[config.mk]
export PLATFORM = asap7
export DESIGN_NAME = vga_ctrl
export DESIGN_NICKNAME = d
export VERILOG_FILES = /design/src/rtl/vga_ctrl.sv
export SDC_FILE = /design/constraint.sdc
export NUM_CORES = 1
export LEC_CHECK = 0
export BUFFER_PORTS_ARGS = -buffer_cell BUFx4_ASAP7_75t_R
export CORE_MARGIN = 2
export CORE_UTILIZATION = 50
export CORNER = BC
export DETAILED_ROUTE_END_ITERATION = 7
export GPL_ROUTABILITY_DRIVEN = 0
export GPL_TIMING_DRIVEN = 0
export PLACE_DENSITY_LB_ADDON = 0.08
export SLEW_MARGIN = 20
export SYNTH_ARGS = -nofsm -noshare
export SYNTH_HDL_FRONTEND = slang
export SYNTH_SLANG_ARGS = --single-unit
export TNS_END_PERCENT = 50
[constraint.sdc]
# times in ps, capacitances in fF
create_clock -name clk -period 470 [get_ports clk]
set_input_delay 0 -clock clk [delete_from_list [all_inputs] [get_ports clk]]
set_output_delay 0 -clock clk [all_outputs]
set_load 5 [all_outputs]
[src/rtl/vga_ctrl.sv]
// VGA timing generator: free-running h/v counters, look-ahead pixel request
// and a single registered output stage for sync, data enable and colour.
module vga_ctrl #(
    parameter int H_SYNC   = 128,
    parameter int H_BACK   = 88,
    parameter int H_ACTIVE = 800,
    parameter int H_FRONT  = 40,
    parameter int V_SYNC   = 2,
    parameter int V_BACK   = 33,
    parameter int V_ACTIVE = 480,
    parameter int V_FRONT  = 10,
    parameter int PIX_LEAD = 1
) (
    input  logic        clk,
    input  logic        rstn,
    input  logic        en,
    input  logic [23:0] pix_data,
    output logic        pix_req,
    output logic [9:0]  pix_x,
    output logic [9:0]  pix_y,
    output logic        hsync,
    output logic        vsync,
    output logic        de,
    output logic [23:0] rgb,
    output logic        frame_start
);

    localparam int H_TOTAL = H_SYNC + H_BACK + H_ACTIVE + H_FRONT;
    localparam int V_TOTAL = V_SYNC + V_BACK + V_ACTIVE + V_FRONT;
    localparam int H_START = H_SYNC + H_BACK;
    localparam int V_START = V_SYNC + V_BACK;

    localparam logic [10:0] H_LAST   = 11'(H_TOTAL - 1);
    localparam logic [10:0] HS_END   = 11'(H_SYNC);
    localparam logic [10:0] H_VIS_LO = 11'(H_START);
    localparam logic [10:0] H_VIS_HI = 11'(H_START + H_ACTIVE);
    localparam logic [10:0] H_REQ_LO = 11'(H_START - PIX_LEAD);
    localparam logic [10:0] H_REQ_HI = 11'(H_START + H_ACTIVE - PIX_LEAD);

    localparam logic [9:0]  V_LAST   = 10'(V_TOTAL - 1);
    localparam logic [9:0]  VS_END   = 10'(V_SYNC);
    localparam logic [9:0]  V_VIS_LO = 10'(V_START);
    localparam logic [9:0]  V_VIS_HI = 10'(V_START + V_ACTIVE);
    localparam logic [9:0]  X_OFS    = 10'(H_START - PIX_LEAD);
    localparam logic [9:0]  Y_OFS    = 10'(V_START);

    logic [10:0] h_cnt;
    logic [9:0]  v_cnt;
    logic        h_wrap;
    logic        v_wrap;
    logic        h_vis;
    logic        v_vis;
    logic        h_req;

    assign h_wrap = (h_cnt == H_LAST);
    assign v_wrap = (v_cnt == V_LAST);

    // Disabling parks the counters at the origin so re-enable starts a fresh frame.
    always_ff @(posedge clk or negedge rstn) begin
        if (!rstn) begin
            h_cnt <= '0;
            v_cnt <= '0;
        end else if (!en) begin
            h_cnt <= '0;
            v_cnt <= '0;
        end else if (h_wrap) begin
            h_cnt <= '0;
            v_cnt <= v_wrap ? '0 : v_cnt + 10'd1;
        end else begin
            h_cnt <= h_cnt + 11'd1;
        end
    end

    assign h_vis = (h_cnt >= H_VIS_LO) && (h_cnt < H_VIS_HI);
    assign v_vis = (v_cnt >= V_VIS_LO) && (v_cnt < V_VIS_HI);
    assign h_req = (h_cnt >= H_REQ_LO) && (h_cnt < H_REQ_HI);

    // Requests run PIX_LEAD clocks ahead of the visible window so the source
    // data lands exactly on the cycle the output register samples it.
    // The subtraction wraps modulo 1024, which is exact because the
    // result is always below H_ACTIVE.
    always_comb begin
        pix_req = en && v_vis && h_req;
        pix_x   = '0;
        pix_y   = '0;
        if (pix_req) begin
            pix_x = h_cnt[9:0] - X_OFS;
            pix_y = v_cnt - Y_OFS;
        end
    end

    // All panel-facing signals come from one register stage so they stay aligned.
    always_ff @(posedge clk or negedge rstn) begin
        if (!rstn) begin
            hsync       <= 1'b1;
            vsync       <= 1'b1;
            de          <= 1'b0;
            rgb         <= '0;
            frame_start <= 1'b0;
        end else if (!en) begin
            hsync       <= 1'b1;
            vsync       <= 1'b1;
            de          <= 1'b0;
            rgb         <= '0;
            frame_start <= 1'b0;
        end else begin
            hsync       <= !(h_cnt < HS_END);
            vsync       <= !(v_cnt < VS_END);
            de          <= h_vis && v_vis;
            rgb         <= (h_vis && v_vis) ? pix_data : '0;
            frame_start <= (h_cnt == '0) && (v_cnt == '0);
        end
    end

endmodule

## Word-level counts from Yosys, hierarchy flattened

Cells that the tools add are included.

- Register bits: 49
- Bits of input ports: 27
- Output and inout port bits: 49

- $add $sub $neg: 4
- Order comparisons: 8
- Equal/unequal tests: 3
- Muxes and demuxes: 13
- Reductions and logical operators: 11

Operator list:

| operator | count |
|---|---|
| $mux 10 | 5 |
| $mux 24 | 2 |
| $ge 11x8->1 const B | 2 |
| $lt 11x10->1 const B | 2 |
| $mux 11 | 2 |
| $add 11x1->11 const B | 1 |
| $eq 11x11->1 const B | 1 |
| $logic_not 11->1 | 1 |
| $lt 11x8->1 const B | 1 |
| $add 10x1->10 const B | 1 |
| $eq 10x10->1 const B | 1 |
| $ge 10x6->1 const B | 1 |
| $logic_not 10->1 | 1 |
| $lt 10x10->1 const B | 1 |
| $lt 10x2->1 const B | 1 |
| $sub 10x6->10 const B | 1 |
| $sub 10x8->10 const B | 1 |
| $logic_and 1x1->1 | 7 |
| $mux 1 | 4 |
| $logic_not 1->1 | 2 |
| $ne 2x1->1 const B | 1 |

## Depth between registers and ports, before layout

Gate-level depths: netlist of the first run.

- Depth in word-level cells: 5
- Gate-level depth with buffers: 8
- Depth with buffers taken out: 4

## Least setup slack after synthesis of the first run

OpenSTA, ideal clock, no wires.

- Path type: flip-flop to flip-flop
- Start point: register h_cnt[0]
- End point: register v_cnt[7]
- Setup time: 5.2 ps
- Data arrival time: 205.6 ps
- Required time: 464.8 ps
- Slack: 259.2 ps
- Cell stages (with the launch flop): 8
- Buffers on the path: 3
- Period minus slack after synthesis: 210.8 ps
- Path through: DFFASRHQNx1 BUFx6f OR5x1 BUFx3 OR5x1 BUFx6f OR4x1 AO21x2

- Word-level cells in the longest chain between the ends: 2

RTL lines:

| item | line | source |
|---|---|---|
| from (decl) | 47 | `logic [10:0] h_cnt;` |
| from (signal assigned) | 70 | `h_cnt <= h_cnt + 11'd1;` |
| $eq 11x11->1 | 55 | `assign h_wrap = (h_cnt == H_LAST);` |
| $ne 2x1->1 (no source line) | - |  |
| to (signal assigned) | 68 | `v_cnt <= v_wrap ? '0 : v_cnt + 10'd1;` |
| to (decl) | 48 | `logic [9:0] v_cnt;` |

Every way passes these cells.
A chain may end at the register's enable or synchronous reset.

## Final worst setup path of the first run

- Start point: register v_cnt[2]
- End point: output pix_x[2]

- Word-level cells in the longest chain between the ends: 5
- Elaborated cells between the ends (all ways): 6
- Classes of those cells: order compare (2); mux (1); reduce/logical (3)

RTL lines:

| item | line | source |
|---|---|---|
| $ge 10x6->1 or $lt 10x10->1 (tied branches) | 75 | `assign v_vis = (v_cnt >= V_VIS_LO) && (v_cnt < V_VIS_HI);` |
| $logic_and 1x1->1 * | 75 |  |
| $logic_and 1x1->1 * (2 in series) | 83 | `pix_req = en && v_vis && h_req;` |
| $mux 10 * | 86 | `if (pix_req) begin` |
| to (decl) | 19 | `output logic [9:0] pix_x,` |

Every way passes the cells marked *; elsewhere a longest branch is shown, timed or not.

==> flow_summary.json, run 1 <==
{
  "outcome": "completed",
  "layout.nets": 534,
  "setup_slack_ps": 189,
  "design.core.area_um2": 81.3,
  "critPathRequiredTime_ps": 470,
  "ys.warnings.count": 1,
  "htree_levels": 2,
  "netlist_area_um2": 42.4,
  "post-route-drc-count": 0,
  "hpwl_um": 739,
  "finalCritPeriodShare": 0.597,
  "firstDrtPassIters": 4,
  "wl_um": 1100,
  "clockBufferDepth": 2,
  "grt_overflow_total": 0,
  "cts_made_buffers": 5,
  "syn_inst": 302,
  "cts_sinks": 49,
  "final_antenna_net_count": 0,
  "cts_tree": "done",
  "yosys_register_bits": 49,
  "start_kind": "flop",
  "worst_slew_pin_slew_ps": 161,
  "synth_ff_type": "DFFASRHQNx1",
  "ir_drop_mv": 1.40,
  "path_clk_slew_ps": 35,
  "synth_top_cell_by_area": "DFFASRHQNx1",
  "rows": 33,
  "drive_above_1_share": 0.467,
  "syn_avg_cell_area_um2": 0.141,
  "dp.cells": 490,
  "max_freq_mhz": 3560,
  "synthArstFlopShare": 1.00,
  "netlist_top_cells_area": "DFFASRHQNx1, AND3x1, INVx1",
  "p_leak_nw": 35.7,
  "setup_viol_count_final": 0,
  "slew_violations": 0,
  "slew_headroom": 0.495,
  "vias": 3699,
  "crit_type": "reg -> out",
  "track_usage": 0.0767,
  "grt_pass1_vias": 3440,
  "period_minus_slack_ps": 281,
  "synthTopCellsByCount": "AND3x1, DFFASRHQNx1, INVx1",
  "io_buffer_count": 74,
  "rsz0062_at_grt": "no",
  "worst_setup_path_end_kind": "primary output",
  "synth.most_common_cell": "AND3x1",
  "n_antenna_cell": 0,
  "dieWidth_um": 13.2,
  "skew_ps": 5.07,
  "cp.arrival_ps": 281,
  "power_density_nw_per_um2": 3680,
  "final_cell_count_no_fill": 574,
  "via_per_inst": 6.44,
  "drt_iter0_drc": 96,
  "seq_area_frac_synth": 0.438,
  "hold_class": "in -> reg",
  "grt_pass1_wl_um": 1770,
  "postCtsSetupBuffers": 0,
  "io_pins": 76,
  "insertion_delay_ps": 44,
  "cts.root.buffer_cell": "BUFx2",
  "fp.dieH_um": 13.2,
  "area_delta_synth_final_pct": 42.0,
  "start_util": 0.522,
  "drv_cap": 0,
  "preCtsSetupSlack_ps": 242,
  "cp_max_fo": 10,
  "tns_ps": 0,
  "hold_viol": 0,
  "synth_top_area_share": 0.438,
  "grt_max_degree": 50,
  "ys_types": 37,
  "wl_per_cell_um": 1.92,
  "die_area_um2": 175
}
-- final cells by class --
cell class	count	area [µm²]
Clock inverter	2	0.160
Timing Repair Buffer	150	13.1
Buffer	32	3.40
Tie cell	50	2.19
Fill cell	417	21.1
Sequential cell	49	18.6
Tap cell	66	1.92
Clock buffer	6	0.539
Inverter	45	1.97
Multi-Input combinational cell	174	18.4
-- through the flow --
step | total power (W) | hold WS (ps) | cell area (µm²) | util
floorplan | 0.000119 | -25.8 | 44.5 | -
global placement | 0.000134 | 16.3 | 54.0 | 0.664
detailed placement | 0.000134 | 16.5 | 54.0 | 0.664
CTS | 0.000222 | 2.14 | 60.3 | 0.741
global route | 0.000229 | 0.985 | 60.3 | 0.741
finish | 0.000222 | 2.42 | 60.3 | 0.741
-- cells by family (layout without fill, tap and decap cells) --
logic type / Yosys count / count (layout) / share of synthesized area
DFF: 49 / 49 / 0.438
and+or+nand+nor: 126 / 126 / 0.284
xor gates and xnor gates: 11 / 11 / 0.0416
other: 2 / 50 / 0.00206
buffers and inverters: 77 / 235 / 0.126
AOI/OAI and AO/OA: 37 / 37 / 0.108
-- cells in the final DEF, fill, tap and decap left out, drive strengths merged, types with 7 or more instances in the layout --
master	n
OA211	10
NOR2	7
TIEHI	49
AND2	8
XNOR2	8
AND4	8
AND5	9
DFFASRHQN	49
OAI21	7
INV	47
OR4	7
BUF	188
OR3	19
AND3	50
-- worst paths after layout --
path	to	start	cells past startpoint	slack [ps]
setup / recovery	pix_x[2]	v_cnt[2]	9	189
hold / removal	rgb[2]	pix_data[2]	5	2
setup reg to reg	rgb[13]	v_cnt[2]	9	229
hold reg to reg	v_cnt[9]	v_cnt[9]	1	51
max in group asynchronous	vsync	rstn	3	395
min in group asynchronous	rgb[9]	rstn	3	12
-- sequential cells by signal, indices dropped and copies added (netlist names) --
name         cells
rgb             24
h_cnt           11
v_cnt           10
de               1
frame_start      1
hsync            1
vsync            1
-- power by group --
group	leakage (nW)	internal (W)	switching [W]
combinational	30.3	0.0000249	0.0000237
sequential	4.95	0.0000911	0.00000143
clock	0.484	0.0000270	0.0000538
-- worst max-delay path, stage by stage (launching register included) --
cell         delay [ps]
DFFASRHQNx1          46
BUFx4f               21
OA211x2              30
BUFx3                18
NAND3x1              13
AND4x1               22
BUFx3                19
BUFx3                21
AND4x1               23
BUFx4                22
-- what timing repair did --
| item | in CTS | in global routing |
|---|---|---|
| hold buffers | 76 | 0 |
| endpoints found under the hold margin | 83 | 0 |
| resized for setup | 0 | 0 |
-- per-layer routing --
metal,routed length (µm),vias to the layer above,GRT usage
M7,0,-,0
M6,0,0,0
M5,33,0,0.0165
M4,110,37,0.0217
M3,548,268,0.160
M2,410,2013,0.173
M1,-,1381,-
Power figures use the tool's default switching activity.
==> run 2: changes to the inputs <==
Clock period 470 ps to 240 ps, I/O delays scaled along.
==> run 2 against run 1 <==
- the flow now finishes with violations (setup timing)
- critical path depth shrank 1
- register-to-register slack lost 230 ps
- cell area grew 6.7%
- clock skew is essentially flat
- via count grew 4.0%
- count of clock-buffer cells in the layout is the same
- non-clock buffer count grew 28
- sequential share of layout area shrank 1.9 points
- flip-flop and latch count is the same
- power grew 100%
- setup slack lost 200 ps
- sequential power grew 96%
- critical path type unchanged
- critical endpoint is now pix_x[8]
- largest power group unchanged
==> flow_summary.json, run 2 (same netlist as run 1, synthesis figures left out) <==
{
  "crit_type": "reg -> out",
  "wl_per_cell_um": 1.97,
  "startpoint": "h_cnt[8]",
  "dpl_cell_area_um2": 54.0,
  "cts_sinks": 49,
  "grt_max_degree": 50,
  "drv_cap": 0,
  "cp_max_fo": 10,
  "finalCritPeriodShare": 1.05,
  "outcome": "complete, but fails checks",
  "p_int_w": 0.000287,
  "cp_num_buf_inv": 4,
  "dieWidth_um": 13.2,
  "crit_family": "buffers and inverters",
  "reg.largest.list": "rgb (24), h_cnt (11), v_cnt (10)",
  "worst_slew_pin_slew_ps": 168,
  "fp.dieH_um": 13.2,
  "swShare": 0.355,
  "vias": 3846,
  "insertion_delay_ps": 44,
  "cp-endpoint": "pix_x[8]",
  "hold_class": "in -> reg",
  "rr_startpoint": "h_cnt[4]",
  "power_frac_clock": 0.357,
  "clockBufferDepth": 2,
  "p_seq_frac": 0.407,
  "regMostFlops": "rgb",
  "wl_m2_um": 431,
  "worst_setup_path_end_kind": "primary output",
  "critPathRequiredTime_ps": 240,
  "final_antenna_net_count": 0,
  "cts.root.buffer_cell": "BUFx2",
  "crit_chain": "BUFx10, OR4x1, OA211x2, AND4x1, BUFx6f, BUFx12f, OA211x2, BUFx6f",
  "slew_headroom": 0.476,
  "setup_slack_ps": -12.8,
  "final_area_um2": 64.3,
  "dr_wl_m3_um": 599,
  "fin_total_pwr_w": 0.000445,
  "r2r_end": "v_cnt[7]",
  "post-route-drc-count": 0,
  "top_layer": "M5",
  "power_density_nw_per_um2": 6930,
  "cts_made_buffers": 5,
  "via_per_inst": 6.39,
  "track_usage": 0.0820,
  "drt_iter0_drc": 72,
  "setup_viol_count_final": 20,
  "grt_overflow_total": 0,
  "layout.nets": 562,
  "final_common_cell": "BUFx2",
  "rsz0062_at_grt": "yes",
  "io_pins": 76,
  "drive_above_1_share": 0.494,
  "wl_um": 1190,
  "htree_levels": 2,
  "failed_checks": "setup timing",
  "tns_ps": -115,
  "hpwl_um": 739,
  "combinationalPowerShare": 0.235,
  "final_cell_mix": "BUFx2, BUFx4, AND3x1",
  "cts_tree": "done",
  "ff2ff_path_depth": 8,
  "r2r_slack_ps": 2,
  "power.switching_w": 0.000158,
  "die_area_um2": 175,
  "p_leak_nw": 42.9,
  "path_clk_slew_ps": 35,
  "n_antenna_cell": 0,
  "hold_viol": 0,
  "cp.arrival_ps": 253,
  "cpPeakStageDelay_ps": 48,
  "area_delta_synth_final_pct": 51.5,
  "io_buffer_count": 74,
  "period_minus_slack_ps": 253,
  "skew_ps": 5.04,
  "rows": 33,
  "ir_drop_mv": 2.73,
  "start_kind": "flop",
  "largest_reg_flops": 24,
  "dr_wl_m4_um": 119,
  "cp.depth": 8,
  "crit_slowest_cell": "DFFASRHQNx1",
  "max_freq_mhz": 3960,
  "start_util": 0.522,
  "grt_pass1_vias": 3720,
  "slew_violations": 0,
  "grt_pass1_wl_um": 1890,
  "design.core.area_um2": 81.3,
  "firstDrtPassIters": 4
}
[run 2: power groups by stage]
stage	Sequential [W]	Combinational, W	Clock, W
finish	0.000181	0.000105	0.000159
global route	0.000182	0.000109	0.000167
CTS	0.000181	0.000105	0.000160
detailed placement	0.000187	0.0000754	0
global placement	0.000187	0.0000747	0
floorplan	0.000187	0.0000466	0
[run 2: through the flow]
step | worst slack, ps | std cells | utilization | hold WS, ps
after global placement | 13.4 | 490 | 0.664 | 16.3
after global routing | -19.0 | 602 | 0.791 | 1.02
after CTS | -11.9 | 602 | 0.790 | 2.14
after floorplan | 29.2 | 350 | - | -25.8
after detailed placement | 12.1 | 490 | 0.664 | 16.5
final | -12.8 | 602 | 0.791 | 2.47
[run 2: metal layers]
metal	vias up	track usage
M2	2111	0.181
M5	0	0.0167
M4	42	0.0239
M7	-	0
M1	1437	-
M6	0	0
M3	256	0.174
[run 2: timing repair]
item                                    4_1_cts  5_1_grt
hold buffers                                 76        0
pin swaps                                     8        8
setup buffers                                28        5
endpoints found under the setup margin       20       22
endpoints found under the hold margin        83        0
resized for setup                            47        9
cloned                                        1        0
[run 2: worst register-to-register path, delay by kind of cell, from the launching register on]
family | cells | stage delay, ps
AOI/OAI and AO/OA | 1 | 18
DFF | 1 | 53
buffers and inverters | 4 | 73
and+or+nand+nor | 3 | 92
[run 2: area by class of cell]
cell class	count	area, µm²
tap	66	1.92
clock inverter	2	0.160
tie	50	2.19
inverter	45	1.97
clock buffer	6	0.539
buffer	26	3.47
fill	364	17.0
timing repair buffer	184	17.1
sequential	49	18.6
multi-input combinational	174	18.4
[run 2: worst min-delay path by stage]
stage | from | end | slack [ps] | depth (start not counted)
floorplan | rstn | hsync | -26 | 0
global placement | pix_data[1] | rgb[1] | 16 | 2
detailed placement | pix_data[7] | rgb[7] | 16 | 2
CTS | en | v_cnt[6] | 2 | 4
global route | pix_data[2] | rgb[2] | 1 | 5
finish | pix_data[2] | rgb[2] | 2 | 5
==> run 3: changes to the inputs <==
Settings changed: CORE_MARGIN 2 to 1.
==> run 3 against run 2 <==
- die area fell by 28%
- sequential power about the same
- clock power barely moved
- global-route usage grew 2.7 points
- combinational power is essentially flat
- critical path type unchanged
- the run still ends with setup timing unresolved
- core utilization down 0.41 points
==> flow_summary.json, run 3 (same netlist as run 1, synthesis figures left out) <==
{
  "outcome": "complete, but fails checks",
  "failed_checks": "setup timing",
  "drive_above_1_share": 0.495,
  "worst_setup_path_end_kind": "primary output",
  "max_freq_mhz": 3980,
  "cts_sinks": 49,
  "grt_overflow_total": 0,
  "fp.dieH_um": 11.2,
  "insertion_delay_ps": 44,
  "dpl_cell_area_um2": 54.0,
  "final_cell_mix": "BUFx2, BUFx4, AND3x1",
  "start_kind": "flop",
  "regMostFlops": "rgb",
  "die_area_um2": 126,
  "finalCritPeriodShare": 1.05,
  "cts_made_buffers": 5,
  "grt_pass1_wl_um": 1750,
  "fillers": 370,
  "setup_slack_ps": -11.2,
  "worst_slew_pin_slew_ps": 172,
  "skew_ps": 5.49,
  "crit_type": "reg -> out",
  "period_minus_slack_ps": 251,
  "final_area_um2": 64.3,
  "fin_util": 0.787,
  "cp_max_fo": 6,
  "gr-usage-m3": 0.245,
  "ir_drop_mv": 2.77,
  "n_antenna_cell": 0,
  "io_buffer_count": 74,
  "setup_viol_count_final": 20,
  "rows": 33,
  "htree_levels": 2,
  "final_common_cell": "BUFx2",
  "io_pins": 76,
  "cts.root.buffer_cell": "BUFx2",
  "drt_iter0_drc": 85,
  "hold_class": "in -> reg",
  "final_antenna_net_count": 0,
  "area_delta_synth_final_pct": 51.6,
  "dieWidth_um": 11.2,
  "top_usage_layer": "M3",
  "cts_tree": "done",
  "power_density_nw_per_um2": 6940,
  "firstDrtPassIters": 4,
  "slew_violations": 0,
  "tns_ps": -183,
  "grt_max_degree": 50,
  "wl_per_cell_um": 1.88,
  "hold_depth": 4,
  "grt_pass1_vias": 3622,
  "layout.nets": 563,
  "path_clk_slew_ps": 36,
  "clockBufferDepth": 2,
  "via_per_inst": 6.30,
  "vias": 3797,
  "critPathRequiredTime_ps": 240,
  "ff2ff_path_depth": 8,
  "largest_reg_flops": 24,
  "design.core.area_um2": 81.8,
  "hold_viol": 0,
  "slew_headroom": 0.463,
  "wl_um": 1130,
  "drv_cap": 0,
  "start_util": 0.519,
  "cp.arrival_ps": 251,
  "globalRoutem4Util": 0.0265,
  "reg.largest.list": "rgb (24), h_cnt (11), v_cnt (10)",
  "rsz0062_at_grt": "yes",
  "track_usage": 0.109,
  "p_leak_nw": 42.8,
  "hpwl_um": 656,
  "grt_use_m2": 0.234,
  "post-route-drc-count": 0
}
[run 3: cell count changes in the layout (fill, tap and decap cells not counted), sizes merged]
cell  change
BUF       +1
[run 3: path summary, 6_finish.rpt]
path / from / endpoint / slack (ps)
worst min-delay path: en / v_cnt[6] / 2
min in group asynchronous: rstn / v_cnt[2] / 5
worst max-delay path: v_cnt[1] / pix_x[4] / -11
max in group asynchronous: rstn / hsync / 159
worst max register to register: h_cnt[0] / v_cnt[3] / 4
worst min register to register: v_cnt[9] / v_cnt[9] / 51
[run 3: cell type report]
type | instances | area (µm²) | share of cell area
multi-input combinational | 174 | 18.4 | 0.286
timing repair buffer | 183 | 16.9 | 0.263
buffer | 28 | 3.67 | 0.0571
tap | 66 | 1.92 | 0.0299
inverter | 45 | 1.97 | 0.0306
clock buffer | 6 | 0.539 | 0.00838
tie | 50 | 2.19 | 0.0340
sequential | 49 | 18.6 | 0.289
clock inverter | 2 | 0.160 | 0.00249
[run 3: power by group]
part | leakage, nW | switching [W] | internal, W
registers | 4.95 | 0.00000306 | 0.000178
logic | 37.3 | 0.0000491 | 0.0000549
clock network | 0.484 | 0.000108 | 0.0000531
total | 42.8 | 0.000160 | 0.000286
[run 3: per-stage QoR]
stage | hold WS [ps] | worst slack [ps] | instances | power [W]
3_3_place_gp | 16.3 | 13.0 | 490 | 0.000262
5_1_grt | 1.31 | -18.1 | 603 | 0.000459
2_1_floorplan | -25.8 | 29.2 | 350 | 0.000233
3_5_place_dp | 16.4 | 12.1 | 490 | 0.000262
6_report | 1.71 | -11.2 | 603 | 0.000447
4_1_cts | 1.84 | -15.1 | 590 | 0.000440
[run 3: what timing repair did]
| item | 4_1_cts | 5_1_grt |
|---|---|---|
| hold endpoints to repair | 83 | 0 |
| setup buffers | 16 | 15 |
| gates cloned | 1 | 1 |
| resized for setup | 58 | 4 |
| pin swaps | 7 | 9 |
| hold buffers | 76 | 0 |
| endpoints found under the setup margin | 20 | 24 |
[run 3: critical path, stage by stage (launching register included)]
cell and delay, ps:
DFFASRHQNx1 48, BUFx6f 15, OA211x2 29, NAND3x1 14, AND4x1 27, BUFx6f 19, BUFx4f 16, AND3x1 20
BUFx6f 15
[run 3: metal layers]
| layer | vias to the layer above | wire (µm) |
|---|---|---|
| M7 | - | 0 |
| M6 | 0 | 0 |
| M5 | 0 | 30 |
| M4 | 41 | 132 |
| M3 | 246 | 597 |
| M2 | 2071 | 373 |
| M1 | 1439 | - |
